**config.mk**
```make
export PLATFORM = ihp-sg13g2
export DESIGN_NAME = dmem_arbiter
export DESIGN_NICKNAME = d
export VERILOG_FILES = /design/src/rtl/dmem_pkg.sv /design/src/rtl/dmem_arb_resp.sv /design/src/rtl/dmem_arbiter.sv
export SDC_FILE = /design/constraint.sdc
export NUM_CORES = 1
export LEC_CHECK = 0
export BUFFER_PORTS_ARGS = -buffer_cell sg13g2_buf_2
export CAP_MARGIN = 20
export CORE_MARGIN = 24
export CORE_UTILIZATION = 45
export CTS_CLUSTER_DIAMETER = 100
export DETAILED_ROUTE_END_ITERATION = 10
export GPL_TIMING_DRIVEN = 0
export PLACE_DENSITY = 0.86
export SKIP_CTS_REPAIR_TIMING = 1
export SLEW_MARGIN = 20
export SYNTH_ARGS = -nofsm -noshare
export SYNTH_HDL_FRONTEND = slang
export SYNTH_HIERARCHICAL = 1
export SYNTH_SLANG_ARGS = --single-unit
```
**constraint.sdc**
```tcl
create_clock -name SYS_clk -period 1.8 [get_ports SYS_clk]
set_input_delay 0.18 -clock SYS_clk [delete_from_list [all_inputs] [get_ports SYS_clk]]
set_output_delay 0.18 -clock SYS_clk [all_outputs]
set_load 0.01 [all_outputs]
```
**src/rtl/dmem_pkg.sv**
```systemverilog
// Shared definitions for the data-memory arbiter: length codes, requester indices and request bundle.
// Request address/data fields are sized for the widest supported AW/DW (64) and truncated at the memory side.
package dmem_pkg;

    localparam logic [1:0] LEN_NONE = 2'b00;
    localparam logic [1:0] LEN_BYTE = 2'b01;
    localparam logic [1:0] LEN_HALF = 2'b10;
    localparam logic [1:0] LEN_WORD = 2'b11;

    localparam int unsigned PORT_CPU = 0;
    localparam int unsigned PORT_LDR = 1;

    localparam int unsigned REQ_AW_MAX = 64;
    localparam int unsigned REQ_DW_MAX = 64;

    typedef struct packed {
        logic                  we;
        logic [1:0]            len;
        logic                  is_signed;
        logic [REQ_AW_MAX-1:0] addr;
        logic [REQ_DW_MAX-1:0] wdata;
    } dmem_req_t;

endpackage

```
**src/rtl/dmem_arb_resp.sv**
```systemverilog
// Per-port load return register: captures memory read data on a load grant, pulses rvalid next cycle.
module dmem_arb_resp #(
    parameter int unsigned DW = 32
) (
    input  logic          clk,
    input  logic          rst_n,
    input  logic          capture,
    input  logic [DW-1:0] mem_rdata,
    output logic          rvalid,
    output logic [DW-1:0] rdata
);

    always_ff @(posedge clk or negedge rst_n) begin
        if (!rst_n) begin
            rvalid <= 1'b0;
            rdata  <= '0;
        end else begin
            rvalid <= capture;
            if (capture) begin
                rdata <= mem_rdata;
            end
        end
    end

endmodule

```
**src/rtl/dmem_arbiter.sv**
```systemverilog
// Two-port DATA_MEMORY arbiter: CPU (port 0) has fixed priority, loader (port 1) is forced after STARVE_LIMIT denials.
// Optional macro DMEM_ARB_LOCK_EN adds p1_lock for atomic loader sequences.
module dmem_arbiter
    import dmem_pkg::*;
#(
    parameter int unsigned STARVE_LIMIT = 4,
    parameter int unsigned AW           = 32,
    parameter int unsigned DW           = 32
) (
    input  logic          SYS_clk,
    input  logic          SYS_reset_n,
    input  logic          p0_req,
    input  logic          p0_we,
    input  logic [1:0]    p0_len,
    input  logic          p0_signed,
    input  logic [AW-1:0] p0_addr,
    input  logic [DW-1:0] p0_wdata,
    output logic          p0_gnt,
    output logic          p0_rvalid,
    output logic [DW-1:0] p0_rdata,
    input  logic          p1_req,
    input  logic          p1_we,
    input  logic [1:0]    p1_len,
    input  logic          p1_signed,
    input  logic [AW-1:0] p1_addr,
    input  logic [DW-1:0] p1_wdata,
`ifdef DMEM_ARB_LOCK_EN
    input  logic          p1_lock,
`endif
    output logic          p1_gnt,
    output logic          p1_rvalid,
    output logic [DW-1:0] p1_rdata,
    output logic          cpu_stall,
    output logic [1:0]    MEM_write_length,
    output logic [AW-1:0] MEM_write_address,
    output logic [DW-1:0] MEM_write_data,
    output logic [1:0]    MEM_read_length,
    output logic          MEM_read_signed,
    output logic [AW-1:0] MEM_read_address,
    input  logic [DW-1:0] MEM_read_data
);

    dmem_req_t  req0, req1, sel;
    logic [1:0] gnt;
    logic [3:0] starve_cnt;
    logic       force1;
    logic       hold1;
    logic       unused_sel;

    assign req0 = '{we: p0_we, len: p0_len, is_signed: p0_signed,
                    addr: REQ_AW_MAX'(p0_addr), wdata: REQ_DW_MAX'(p0_wdata)};
    assign req1 = '{we: p1_we, len: p1_len, is_signed: p1_signed,
                    addr: REQ_AW_MAX'(p1_addr), wdata: REQ_DW_MAX'(p1_wdata)};

`ifdef DMEM_ARB_LOCK_EN
    logic lock_owner;

    always_ff @(posedge SYS_clk or negedge SYS_reset_n) begin
        if (!SYS_reset_n) begin
            lock_owner <= 1'b0;
        end else if (p1_gnt && p1_lock) begin
            lock_owner <= 1'b1;
        end else if ((p1_gnt && !p1_lock) || !p1_req) begin
            lock_owner <= 1'b0;
        end
    end

    assign hold1 = lock_owner;
`else
    assign hold1 = 1'b0;
`endif

    assign force1 = (starve_cnt == 4'(STARVE_LIMIT));

    // A held lock also keeps the loader granted over a pending CPU request.
    assign gnt[PORT_LDR] = SYS_reset_n & p1_req & (~p0_req | force1 | hold1);
    assign gnt[PORT_CPU] = SYS_reset_n & p0_req & ~gnt[PORT_LDR] & ~hold1;
    assign p0_gnt        = gnt[PORT_CPU];
    assign p1_gnt        = gnt[PORT_LDR];
    assign cpu_stall     = p0_req & ~p0_gnt;

    always_ff @(posedge SYS_clk or negedge SYS_reset_n) begin
        if (!SYS_reset_n) begin
            starve_cnt <= '0;
        end else if (p1_gnt || !p1_req) begin
            starve_cnt <= '0;
        end else if (!force1) begin
            starve_cnt <= starve_cnt + 4'd1;
        end
    end

    assign sel        = gnt[PORT_LDR] ? req1 : req0;
    assign unused_sel = ^{sel.addr, sel.wdata};

    always_comb begin
        MEM_write_length  = LEN_NONE;
        MEM_write_address = '0;
        MEM_write_data    = '0;
        MEM_read_length   = LEN_WORD;
        MEM_read_signed   = 1'b0;
        MEM_read_address  = '0;
        if (|gnt) begin
            if (sel.we) begin
                MEM_write_length  = sel.len;
                MEM_write_address = sel.addr[AW-1:0];
                MEM_write_data    = sel.wdata[DW-1:0];
            end else begin
                MEM_read_length   = sel.len;
                MEM_read_signed   = sel.is_signed;
                MEM_read_address  = sel.addr[AW-1:0];
            end
        end
    end

    dmem_arb_resp #(.DW(DW)) u_resp0 (
        .clk       (SYS_clk),
        .rst_n     (SYS_reset_n),
        .capture   (p0_gnt & ~p0_we),
        .mem_rdata (MEM_read_data),
        .rvalid    (p0_rvalid),
        .rdata     (p0_rdata)
    );

    dmem_arb_resp #(.DW(DW)) u_resp1 (
        .clk       (SYS_clk),
        .rst_n     (SYS_reset_n),
        .capture   (p1_gnt & ~p1_we),
        .mem_rdata (MEM_read_data),
        .rvalid    (p1_rvalid),
        .rdata     (p1_rdata)
    );

endmodule
```
== Word level (Yosys, flattened, before mapping) ==
Cells that the tools add are included.

* Register bits after elaboration: 70
* Memory bits (writable): 0
* Memories: 0
* Logic and storage cells: 39
* Latch bits: 0
* Input bits: 172
* Bits in read-only memories: 0

* Shift-type cells: 0
* Mux-type cells: 15
* $mul: 0
* Eq/ne operators: 2
* Reductions and logical operators: 3
* Add/subtract/negate cells: 1
* $lt $le $gt $ge: 0
* Bitwise logic cells: 13
* Divide/modulo/power cells: 0

{| class="wikitable"
|+ Operator list
! cell !! number
|-
| $mux 32 || 6
|-
| $mux 132 || 1
|-
| $mux 2 || 4
|-
| $mux 4 || 2
|-
| $and 1x1->1 || 7
|-
| $not 1->1 || 5
|-
| $add 4x1->4 const B || 1
|-
| $eq 4x3->1 const B || 1
|-
| $mux 1 || 2
|-
| $ne 2x1->1 const B || 1
|-
| $reduce_or 2->1 || 1
|-
| $logic_not 1->1 || 1
|-
| $logic_or 1x1->1 || 1
|-
| $or 1x1->1 || 1
|}

== Depth between registers and ports, before layout ==
Gate-level depths: netlist of run 1.

* Depth in word-level cells: 7
* Depth in mapped cells: 8
* Mapped depth without buffers: 5

== Hierarchy ==
The synthesis of run 1 kept the hierarchy.

{| class="wikitable"
|+ Modules (own cells, without submodules)
! module !! cells an instance !! times used !! sequential area each (µm²) !! area an instance (µm²)
|-
| dmem_arb_resp || 69 || 2 || 1,616.6 || 2,382.3
|-
| dmem_arbiter || 327 || 1 || 196.0 || 3,683.2
|}

== Worst setup path after synthesis of run 1 ==
Ideal clock, no wire load.

* Kind: register -> register
* Start: register starve_cnt[2]
* End: register u_resp1.rdata[0]
* Stages on the path, launching flop included: 9
* Arrival time: 1.221 ns
* Slack: 0.457 ns
* Path through: dfrbpq_1 -> nor2b_2 -> a21oi_1 -> buf_4 -> buf_2 -> nor3_1 -> buf_16 -> buf_16 -> mux2_1

* Longest elaborated chain between the ends: 4

{| class="wikitable"
|+ Ends and longest elaborated chain
! element !! line !! text
|-
| start, declared || dmem_arbiter.sv:45 || <nowiki>logic [3:0] starve_cnt;</nowiki>
|-
| start signal, assigned || dmem_arbiter.sv:88 || <nowiki>starve_cnt <= starve_cnt + 4'd1;</nowiki>
|-
| $eq 4x3->1 || dmem_arbiter.sv:73 || <nowiki>assign force1 = (starve_cnt == 4'(STARVE_LIMIT));</nowiki>
|-
| $or 1x1->1 || dmem_arbiter.sv:76 || <nowiki>assign gnt[PORT_LDR] = SYS_reset_n & p1_req & (~p0_req | force1 | hold1);</nowiki>
|-
| $and 1x1->1 || dmem_arbiter.sv:76 ||
|-
| $and 1x1->1 || dmem_arbiter.sv:127 || <nowiki>.capture (p1_gnt & ~p1_we),</nowiki>
|-
| end signal, assigned || dmem_arb_resp.sv:20 || <nowiki>rdata <= mem_rdata;</nowiki>
|-
| end, declared || dmem_arb_resp.sv:10 || <nowiki>output logic [DW-1:0] rdata</nowiki>
|}

No other way between the ends.
A chain may end at the register's enable or synchronous reset.

== Final worst setup path of run 1 ==
* Start: register starve_cnt[0]
* End: register starve_cnt[1]

* Longest elaborated chain between the ends: 5
* Elaborated cells on any way between the ends: 8

{| class="wikitable"
|+ Ends and longest elaborated chain
! element !! line !! text
|-
| $eq 4x3->1 || dmem_arbiter.sv:73 ||
|-
| $or 1x1->1 || dmem_arbiter.sv:76 ||
|-
| $and 1x1->1 || dmem_arbiter.sv:76 ||
|-
| $logic_or 1x1->1 || dmem_arbiter.sv:85 || <nowiki>end else if (p1_gnt || !p1_req) begin</nowiki>
|-
| $ne 2x1->1 (no source line) / $mux 4 (equally long branches) || -- ||
|}

Parallel ways exist; a longest one is shown, timed or not. The select of a mux whose other input is x is not followed.

==> out/results.tsv, run 1 <==
stage	metric	value	unit
layout	final instance area	0.0128	mm²
power	PwrDens	390	mW/mm²
power	Psw	0.00116	W
power	switching part of the total	23.1	%
min_path	Hold Path Class	in2reg	
timing	Max Clock Freq	538	MHz
timing	Fin. Hold Viols	0	
timing	Setup-failing EPs final	1	
clock_network	CTS Buffer Depth	2	
power	combinational share of power	26.1	%
timing	max_slew headroom	89.9	%
route	DRC	0	
clock_network	CTS sink count	70	
timing	crit path time final	1860	ps
clock_network	Skew-Pair Late Insertion Delay	330	ps
route	max layer used	Metal5	
worst_setup_path	critical path class	reg2reg	
route	DR WL Metal4	1420	µm
power	P_leak	460	nW
route	Detail Route Antenna Nets	0	
synthesis	dominant synthesized flop cell	dfrbpq_1	
placed_design	placed cell area	0.0120	mm²
power	Clk pwr share	21.9	%
die	initial core utilization	46.7	%
route	Metal3 wire len	15400	µm
placed_design	post-detail-place hpwl	27700	µm
clock_network	CTS tree	built	
route	DR pass1 iterations	5	
global_route	vias in the first global route	5471	
power	Peak VDD IR	6060	µV
synthesis	warnings from Yosys	5	
die	Die X	185	µm
power	Pint	0.00386	W
global_route	GRT overflow	0	
layout	share of cells above drive strength 1	52.3	%
synthesis	Net Count, Synth	637	
route	drt total wl	32300	µm
worst_setup_path	Crit Path Max Fanout	6	
worst_setup_path	Worst Path Required	2000	ps
clock_network	TritonCTS Buffers	17	
placed_design	GP Congestion	0.735	
synthesis	mapped cell area	0.00845	mm²
timing	period utilization	103	%
global_route	GRT Resource Usage Total	11.8	%
worst_setup_path	Worst setup SP type	flop	
layout	synthesis-to-layout area growth	52.1	%
route	WL/cell	35.2	µm
timing	Slew @ Worst Pin	254	ps
global_route	initial antenna violation count	0	
die	tap cells	0	
synthesis	Yosys top cell area share	40.6	%
timing	max-fanout violation count	1	
route	DR vias/cell	6.10	
timing	max-slew violations	0	
synthesis	leading area contributor after synthesis	dfrbpq_1	
timing	skew final	5.20	ps
route	wl on Metal2	15300	µm
clock_network	Clk pin slew, worst setup/hold paths	30	ps
route	1st-iter DRT viols	524	
synthesis	Synth top cells by count	72 x nand3_1, 70 x dfrbpq_1, 70 x o21ai_1, 61 x a21oi_1, 60 x mux2_1	
synthesis	Mapped Avg Cell Area	18.2	µm²
worst_setup_path	Worst setup EP type	flop	
synthesis	post-synthesis register bit count	70	
die	# rows	35	
status	failing checks	max-fanout violations, negative setup slack	
placed_design	Port Buffers	341	
synthesis	Synth cell types	30	
layout	Non-Filler Instances	918	
layout	nets@finish	1082	
synthesis	top post-synthesis cells by area	dfrbpq_1 41%, mux2_1 13%, nand3_1 7.7%	
status	status	finished, violations left	
synthesis	sequential cell area fraction in the yosys report	40.6	%
placed_design	Place WS	-487	ps
placed_design	Placed Instances	864	
power	part of the power in registers	52.0	%
die	I/O pin cnt	342	
clock_network	root buffer cell	buf_4	
die	core box area	0.0181	mm²
timing	RSZ-0062 raised after global routing	true	
synthesis	Syn Inst Count	465	
route	Vias	5597	
layout	Antenna Cells	0	
die	die height	185	µm
clock_network	H-tree Lvls	4	
timing	Setup WS post-layout	-58.7	ps
flow_run	total of max-cap violations	0	
die	Die Area	0.0342	mm²
global_route	first-pass GRT wire length	43900	µm
synthesis	most numerous cell in the Yosys netlist	nand3_1	
worst_setup_path	Critical Path AT	2060	ps
global_route	largest net degree at the start of global routing	17	
path summary, 6_finish.rpt:
| kind | startpoint | end | slack (ps) | depth (start not counted) |
|---|---|---|---|---|
| worst max-delay path | starve_cnt[0] | starve_cnt[1] | -60 | 22 |
| worst min-delay path | MEM_read_data[19] | u_resp0/rdata[19] | 50 | 2 |
| worst max register to register | starve_cnt[0] | starve_cnt[1] | -60 | 22 |
| worst min register to register | starve_cnt[0] | starve_cnt[0] | 310 | 1 |
| max in group asynchronous | SYS_reset_n | u_resp0/rdata[7] | 990 | 4 |
| min in group asynchronous | SYS_reset_n | u_resp0/rdata[22] | 230 | 2 |
cell type report:
| class | count | area [µm²] |
|---|---|---|
| inverters | 3 | 16.3 |
| multi-input cells | 340 | 3950 |
| clock inverters | 10 | 54.4 |
| repair buffers | 426 | 3910 |
| clock buffers | 17 | 392 |
| plain buffers | 52 | 1080 |
| fillers | 799 | 5250 |
| flip-flops and latches | 70 | 3440 |
cell families (layout without fill, tap and decap cells):
logic type             count (synthesis)  after routing  share of synthesized area [%]
AO/OA/AOI/OAI                        173            173                           21.2
XOR/XNOR                               3              3                          0.515
buffers and inverters                 55            508                           12.9
flip-flops                            70             70                           40.6
multiplexers                          64             64                           13.8
AND/OR/NAND/NOR                      100            100                           11.0
stage by stage:
stage	power (W)	util, %	hold slack, ps	setup TNS (ps)
6_report	0.00501	71.0	49.2	-58.7
5_1_grt	0.00520	71.0	16.0	-241
4_1_cts	0.00496	68.6	37.2	-23330
3_5_place_dp	0.00385	66.1	310	-26790
3_3_place_gp	0.00376	63.8	308	-40930
2_1_floorplan	0.00316	-	277	0
critical path: stages, from the launching register on:
cell,delay (ps)
dfrbpq_2,220
buf_1,80
buf_1,60
buf_1,60
buf_1,60
buf_1,70
buf_1,70
buf_1,80
buf_1,80
buf_1,70
buf_1,60
buf_1,70
buf_1,80
buf_1,70
buf_1,60
buf_1,60
buf_1,70
buf_1,80
buf_1,70
buf_1,70
buf_1,70
xnor2_1,90
nor2_1,40
flip-flops by register name, indices dropped and copies added (netlist names):
register        flops
u_resp0/rdata      32
u_resp1/rdata      32
starve_cnt          4
u_resp0/rvalid      1
u_resp1/rvalid      1
cell usage in the layout, fill, tap and decap left out, drive strengths merged, types with 3 or more instances in the layout:
cell and count:
nor2b 4, mux2 64, a21oi 101, o21ai 70, inv 13, nor2 7, buf 495, nand3 72
dfrbpq 70, nand3b 3, nor3 3
routing by layer:
metal / global-route usage (%) / vias up
Metal1: - / 2650
Metal2: 27.8 / 2690
Metal3: 19.6 / 246
Metal4: 0.528 / 11
Metal5: 0 / -
power groups by stage:
stage	Sequential [W]	Combinational, W	Clock, W
4_1_cts	0.00261	0.00124	0.00112
6_report	0.00261	0.00131	0.00110
3_3_place_gp	0.00260	0.00116	0
5_1_grt	0.00263	0.00139	0.00118
3_5_place_dp	0.00261	0.00124	0
2_1_floorplan	0.00265	0.000506	0
Note: power is estimated with default switching activity, not from simulation.
==> inputs of run 2 (changes only) <==
- CORE_ASPECT_RATIO: not set -> 0.9
==> run 2 against run 1 <==
Hold slack improved by 41 ps. Maximum frequency rose by 8.0%. The flow finishes with violations (max-fanout violations). Core utilization rose by 1.3 points. Die area barely moved. Combinational power barely moved. Via count fell by 1.3%. Largest power group unchanged. Critical path type is now reg2out.
==> out/results.tsv, run 2 (same netlist as run 1, synthesis figures left out) <==
stage	metric	value	unit
status	status	finished, violations left	
status	failing checks	max-fanout violations	
clock_network	H-tree Lvls	4	
worst_setup_path	CP Cell Sequence	or2_1 > o21ai_1 > buf_4 > buf_8 > buf_8 > buf_8 > buf_4 > nand3_1 > a21oi_1 > buf_2	
clock_network	TritonCTS Buffers	17	
timing	Fin. Hold Viols	0	
die	Die Area	0.0342	mm²
worst_setup_path	critical path class	reg2out	
global_route	first-pass GRT wire length	44100	µm
die	Die X	192	µm
global_route	vias in the first global route	5394	
global_route	initial antenna violation count	0	
timing	max-slew violations	0	
die	tap cells	0	
die	core box area	0.0180	mm²
clock_network	CTS sink count	70	
timing	period utilization	95.6	%
route	1st-iter DRT viols	339	
power	Peak VDD IR	9500	µV
timing	max_slew headroom	89.6	%
route	drt total wl	32500	µm
route	DRC	0	
layout	final core utilization	72.3	%
die	initial core utilization	47.0	%
worst_setup_path	Critical path buffers and inverters	6	
timing	Max Clock Freq	581	MHz
min_path	Hold Path Class	in2reg	
global_route	GRT Resource Usage Total	11.9	%
layout	nets@finish	1057	
worst_setup_path	Worst setup EP type	primary output	
timing	max-fanout violation count	1	
layout	most frequent cells in the layout	369 x buf_2, 72 x nand3_1, 70 x o21ai_1, 66 x dfrbpq_1, 60 x mux2_1	
route	Vias	5524	
timing	skew final	3.89	ps
clock_network	Skew-Pair Late Insertion Delay	290	ps
timing	crit path time final	1720	ps
power	P_leak	452	nW
global_route	largest net degree at the start of global routing	17	
timing	setup TNS	0	ps
die	I/O pin cnt	342	
timing	Slew @ Worst Pin	261	ps
timing	Setup-failing EPs final	0	
timing	Setup WS post-layout	79.5	ps
global_route	GRT overflow	0	
worst_setup_path	Critical Path AT	1540	ps
route	DR vias/cell	6.19	
worst_setup_path	Worst setup SP type	flop	
placed_design	Placed Instances	863	
placed_design	GP Congestion	0.713	
worst_setup_path	cell repeated most along the worst path	buf_8	
worst_setup_path	CP top delay family	buffers and inverters	
route	Detail Route Antenna Nets	0	
clock_network	CTS tree	built	
die	# rows	33	
clock_network	Clk pin slew, worst setup/hold paths	30	ps
power	PwrDens	446	mW/mm²
placed_design	Port Buffers	341	
layout	share of cells above drive strength 1	53.8	%
clock_network	root buffer cell	buf_8	
layout	Antenna Cells	0	
placed_design	Place WS	-601	ps
flow_run	total of max-cap violations	0	
worst_setup_path	Crit path largest cell delay	210	ps
route	WL/cell	36.3	µm
worst_setup_path	Crit Path Max Fanout	8	
die	die height	178	µm
layout	synthesis-to-layout area growth	53.8	%
placed_design	post-detail-place hpwl	27600	µm
clock_network	CTS Buffer Depth	2	
route	DR pass1 iterations	4	
layout	commonest non-fill, non-tap cell in the layout	buf_2	
worst_setup_path	slowest CP cell	dfrbpq_2	
worst_setup_path	Worst Path Required	1620	ps
timing	worst hold slack	90.0	ps
layout	Non-Filler Instances	893	
layout	Top Registers	u_resp0/rdata (32), u_resp1/rdata (32), starve_cnt (4)	
## run 2: changes by cell type in the layout (fill, tap and decap cells not counted)
cell	delta
buf_1	-22
buf_8	-16
buf_16	+15
a21oi_1	-3
a21oi_2	+3
buf_2	-2
## run 2: path summary, 6_finish.rpt
| path | from | endpoint | slack (ps) | cells past startpoint |
|---|---|---|---|---|
| max in group asynchronous | SYS_reset_n | u_resp1/rdata[5] | 950 | 4 |
| max reg2reg | starve_cnt[0] | u_resp1/rdata[1] | 150 | 10 |
| min in group asynchronous | SYS_reset_n | u_resp1/rdata[12] | 110 | 1 |
| min | MEM_read_data[23] | u_resp1/rdata[23] | 90 | 2 |
| min reg2reg | starve_cnt[0] | starve_cnt[0] | 310 | 1 |
| max | starve_cnt[0] | MEM_write_data[7] | 80 | 10 |
## run 2: layer usage
metal / vias up / routed length, µm / GRT usage [%]
Metal2: 2694 / 15900 / 28.7
Metal3: 225 / 15300 / 19.5
Metal1: 2603 / - / -
Metal4: 2 / 1240 / 0.514
Metal5: - / 40 / 0
## run 2: cell type report
cell class                 instances  area (µm²)
sequential                        70        3440
fill                             768        4970
inverter                           3        16.3
timing repair buffer             401        3690
multi-input combinational        340        3970
clock inverter                    10        54.4
clock buffer                      17         749
buffer                            52        1070
## run 2: power by group
group          switching (W)  total, W  internal [W]
logic               0.000623   0.00128      0.000661
clock network       0.000548   0.00189       0.00134
registers           0.000121   0.00261       0.00249
## run 2: per-stage QoR
step | cell area (µm²) | power (W)
floorplan | 8450 | 0.00316
finish | 13000 | 0.00579
global placement | 11500 | 0.00376
CTS | 12800 | 0.00577
global route | 13000 | 0.00598
detailed placement | 12000 | 0.00385
==> inputs of run 3 (changes only) <==
- CORE_UTILIZATION: 45 -> 49
- PLACE_DENSITY: 0.86 -> 0.92
- clock period: 1.8 -> 2 ns (I/O delays scaled with it)
==> run 3 against run 2 <==
The flow still finishes with violations (max-fanout violations). Sequential power down 10%. Sequential share of layout area increased by 1.1 points. Total power down 23%. Core utilization grew 2.3 points. Clock-buffer cell count stayed put. Clock power is 47% lower. Highest routed layer unchanged.
==> out/results.tsv, run 3 (same netlist as run 1, synthesis figures left out) <==
stage	metric	value	unit
status	status	finished, violations left	
status	failing checks	max-fanout violations	
layout	Top Registers	u_resp0/rdata (32), u_resp1/rdata (32), starve_cnt (4)	
timing	period utilization	94.1	%
timing	crit path time final	1880	ps
power	Psw	0.00104	W
layout	most frequent cells in the layout	360 x buf_2, 72 x nand3_1, 70 x o21ai_1, 68 x dfrbpq_1	
worst_setup_path	R2R cell count	10	
clock_network	Clk pin slew, worst setup/hold paths	30	ps
layout	commonest non-fill, non-tap cell in the layout	buf_2	
layout	Non-Filler Instances	889	
worst_setup_path	CP Cell Sequence	nand2b_1 > o21ai_1 > and4_1 > buf_4 > buf_16 > buf_4 > buf_16 > buf_4 > a21oi_2 > buf_2	
worst_setup_path	WP depth	10	
layout	nets@finish	1053	
worst_setup_path	slowest CP cell	dfrbpq_1	
layout	share of cells above drive strength 1	51.9	%
power	Clk pwr share	22.5	%
worst_setup_path	CP Launch Point	starve_cnt[3]	
min_path	Hold Path Stages	2	
clock_network	CTS tree	built	
route	1st-iter DRT viols	437	
route	DR pass1 iterations	4	
power	Pwr Total	0.00448	W
worst_setup_path	Worst Path Required	1800	ps
timing	Slew @ Worst Pin	268	ps
timing	max_slew headroom	89.3	%
timing	Fin. Hold Viols	0	
clock_network	Skew-Pair Late Insertion Delay	330	ps
global_route	GRT Resource Usage Total	12.4	%
placed_design	GP Congestion	0.657	
worst_setup_path	Critical R2R Launch	starve_cnt[2]	
timing	Setup-failing EPs final	0	
layout	# fillers	704	
timing	Setup WS post-layout	117	ps
die	Die Area	0.0322	mm²
placed_design	post-detail-place hpwl	27500	µm
layout	synthesis-to-layout area growth	47.6	%
timing	skew final	4.64	ps
timing	max-slew violations	0	
global_route	GRT overflow	0	
route	DRC	0	
clock_network	H-tree Lvls	4	
worst_setup_path	Critical Path AT	1680	ps
power	switching part of the total	23.3	%
power	Pint	0.00343	W
die	# rows	32	
global_route	vias in the first global route	5302	
timing	RSZ-0062 raised after global routing	false	
die	core box area	0.0167	mm²
global_route	initial antenna violation count	0	
worst_setup_path	critical path class	reg2out	
worst_setup_path	Critical path buffers and inverters	6	
die	initial core utilization	50.5	%
route	drt total wl	31600	µm
clock_network	root buffer cell	buf_4	
worst_setup_path	Crit path largest cell delay	210	ps
die	die height	173	µm
min_path	Hold Path Class	in2reg	
placed_design	Port Buffers	341	
worst_setup_path	r2r setup slk	180	ps
placed_design	Placed Instances	861	
layout	Antenna Cells	0	
route	WL/cell	35.6	µm
power	Peak VDD IR	5450	µV
global_route	largest net degree at the start of global routing	17	
power	combinational share of power	25.1	%
power	PwrDens	359	mW/mm²
route	Vias	5464	
worst_setup_path	CP top delay family	buffers and inverters	
route	DR vias/cell	6.15	
die	Die X	186	µm
power	part of the power in registers	52.4	%
worst_setup_path	Worst setup SP type	flop	
timing	Max Clock Freq	531	MHz
worst_setup_path	Worst setup EP type	primary output	
global_route	first-pass GRT wire length	43400	µm
die	I/O pin cnt	342	
route	Detail Route Antenna Nets	0	
die	tap cells	0	
worst_setup_path	RR Endpoint	u_resp1/rdata[23]	
clock_network	TritonCTS Buffers	17	
timing	worst hold slack	71.8	ps
flow_run	total of max-cap violations	0	
clock_network	CTS sink count	70	
clock_network	CTS Buffer Depth	2	
power	P_leak	390	nW
worst_setup_path	cell repeated most along the worst path	buf_4	
timing	max-fanout violation count	1	
worst_setup_path	CP Capture Point	MEM_write_address[21]	
placed_design	Place WS	-454	ps
worst_setup_path	Crit Path Max Fanout	8	
## run 3: worst min-delay path by stage
stage	to	from	slack (ps)
floorplan	starve_cnt[0]	SYS_reset_n	300
global placement	u_resp1/rdata[23]	u_resp1/rdata[23]	310
detailed placement	u_resp1/rdata[15]	u_resp1/rdata[15]	310
CTS	u_resp0/rdata[7]	MEM_read_data[7]	60
global route	u_resp0/rdata[24]	MEM_read_data[24]	60
finish	u_resp1/rdata[6]	MEM_read_data[6]	70
## run 3: power by group through the flow
stage	combinational [W]	sequential (W)	clock, W
finish	0.00112	0.00234	0.00101
global route	0.00119	0.00237	0.00107
CTS	0.00111	0.00234	0.00102
detailed placement	0.00111	0.00235	0
global placement	0.00104	0.00234	0
floorplan	0.000456	0.00239	0
## run 3: final cells by class
| cell class | count | area, µm² | share of cell area, % |
|---|---|---|---|
| clock inverters | 10 | 54.4 | 0.436 |
| plain buffers | 52 | 1070 | 8.60 |
| repair buffers | 397 | 3560 | 28.5 |
| inverters | 3 | 16.3 | 0.131 |
| flip-flops and latches | 70 | 3430 | 27.5 |
| clock buffers | 17 | 392 | 3.14 |
| multi-input cells | 340 | 3940 | 31.6 |
## run 3: worst register-to-register path, stage delays in order (launching register included)
cell	delay, ps
dfrbpq_1	210
nor2b_2	170
a21oi_1	100
buf_4	120
buf_2	90
buf_1	160
nor3_2	190
buf_16	130
buf_16	70
buf_1	230
mux2_1	230
## run 3: through the flow
| step | area (µm²) | TNS (ps) | util [%] |
|---|---|---|---|
| floorplan | 8450 | 0 | - |
| global placement | 11500 | -14730 | 69.0 |
| detailed placement | 11900 | -25850 | 71.4 |
| CTS | 12400 | -19160 | 74.1 |
| global route | 12500 | 0 | 74.6 |
| finish | 12500 | 0 | 74.6 |
## run 3: metal layers
metal / wire length, µm / vias to the layer above / track usage (%) / share of wire (%)
Metal5: 28 / - / 0 / 0.089
Metal4: 1600 / 6 / 0.128 / 5.1
Metal3: 14600 / 288 / 19.7 / 46
Metal2: 15400 / 2579 / 31.0 / 49
Metal1: - / 2591 / - / -
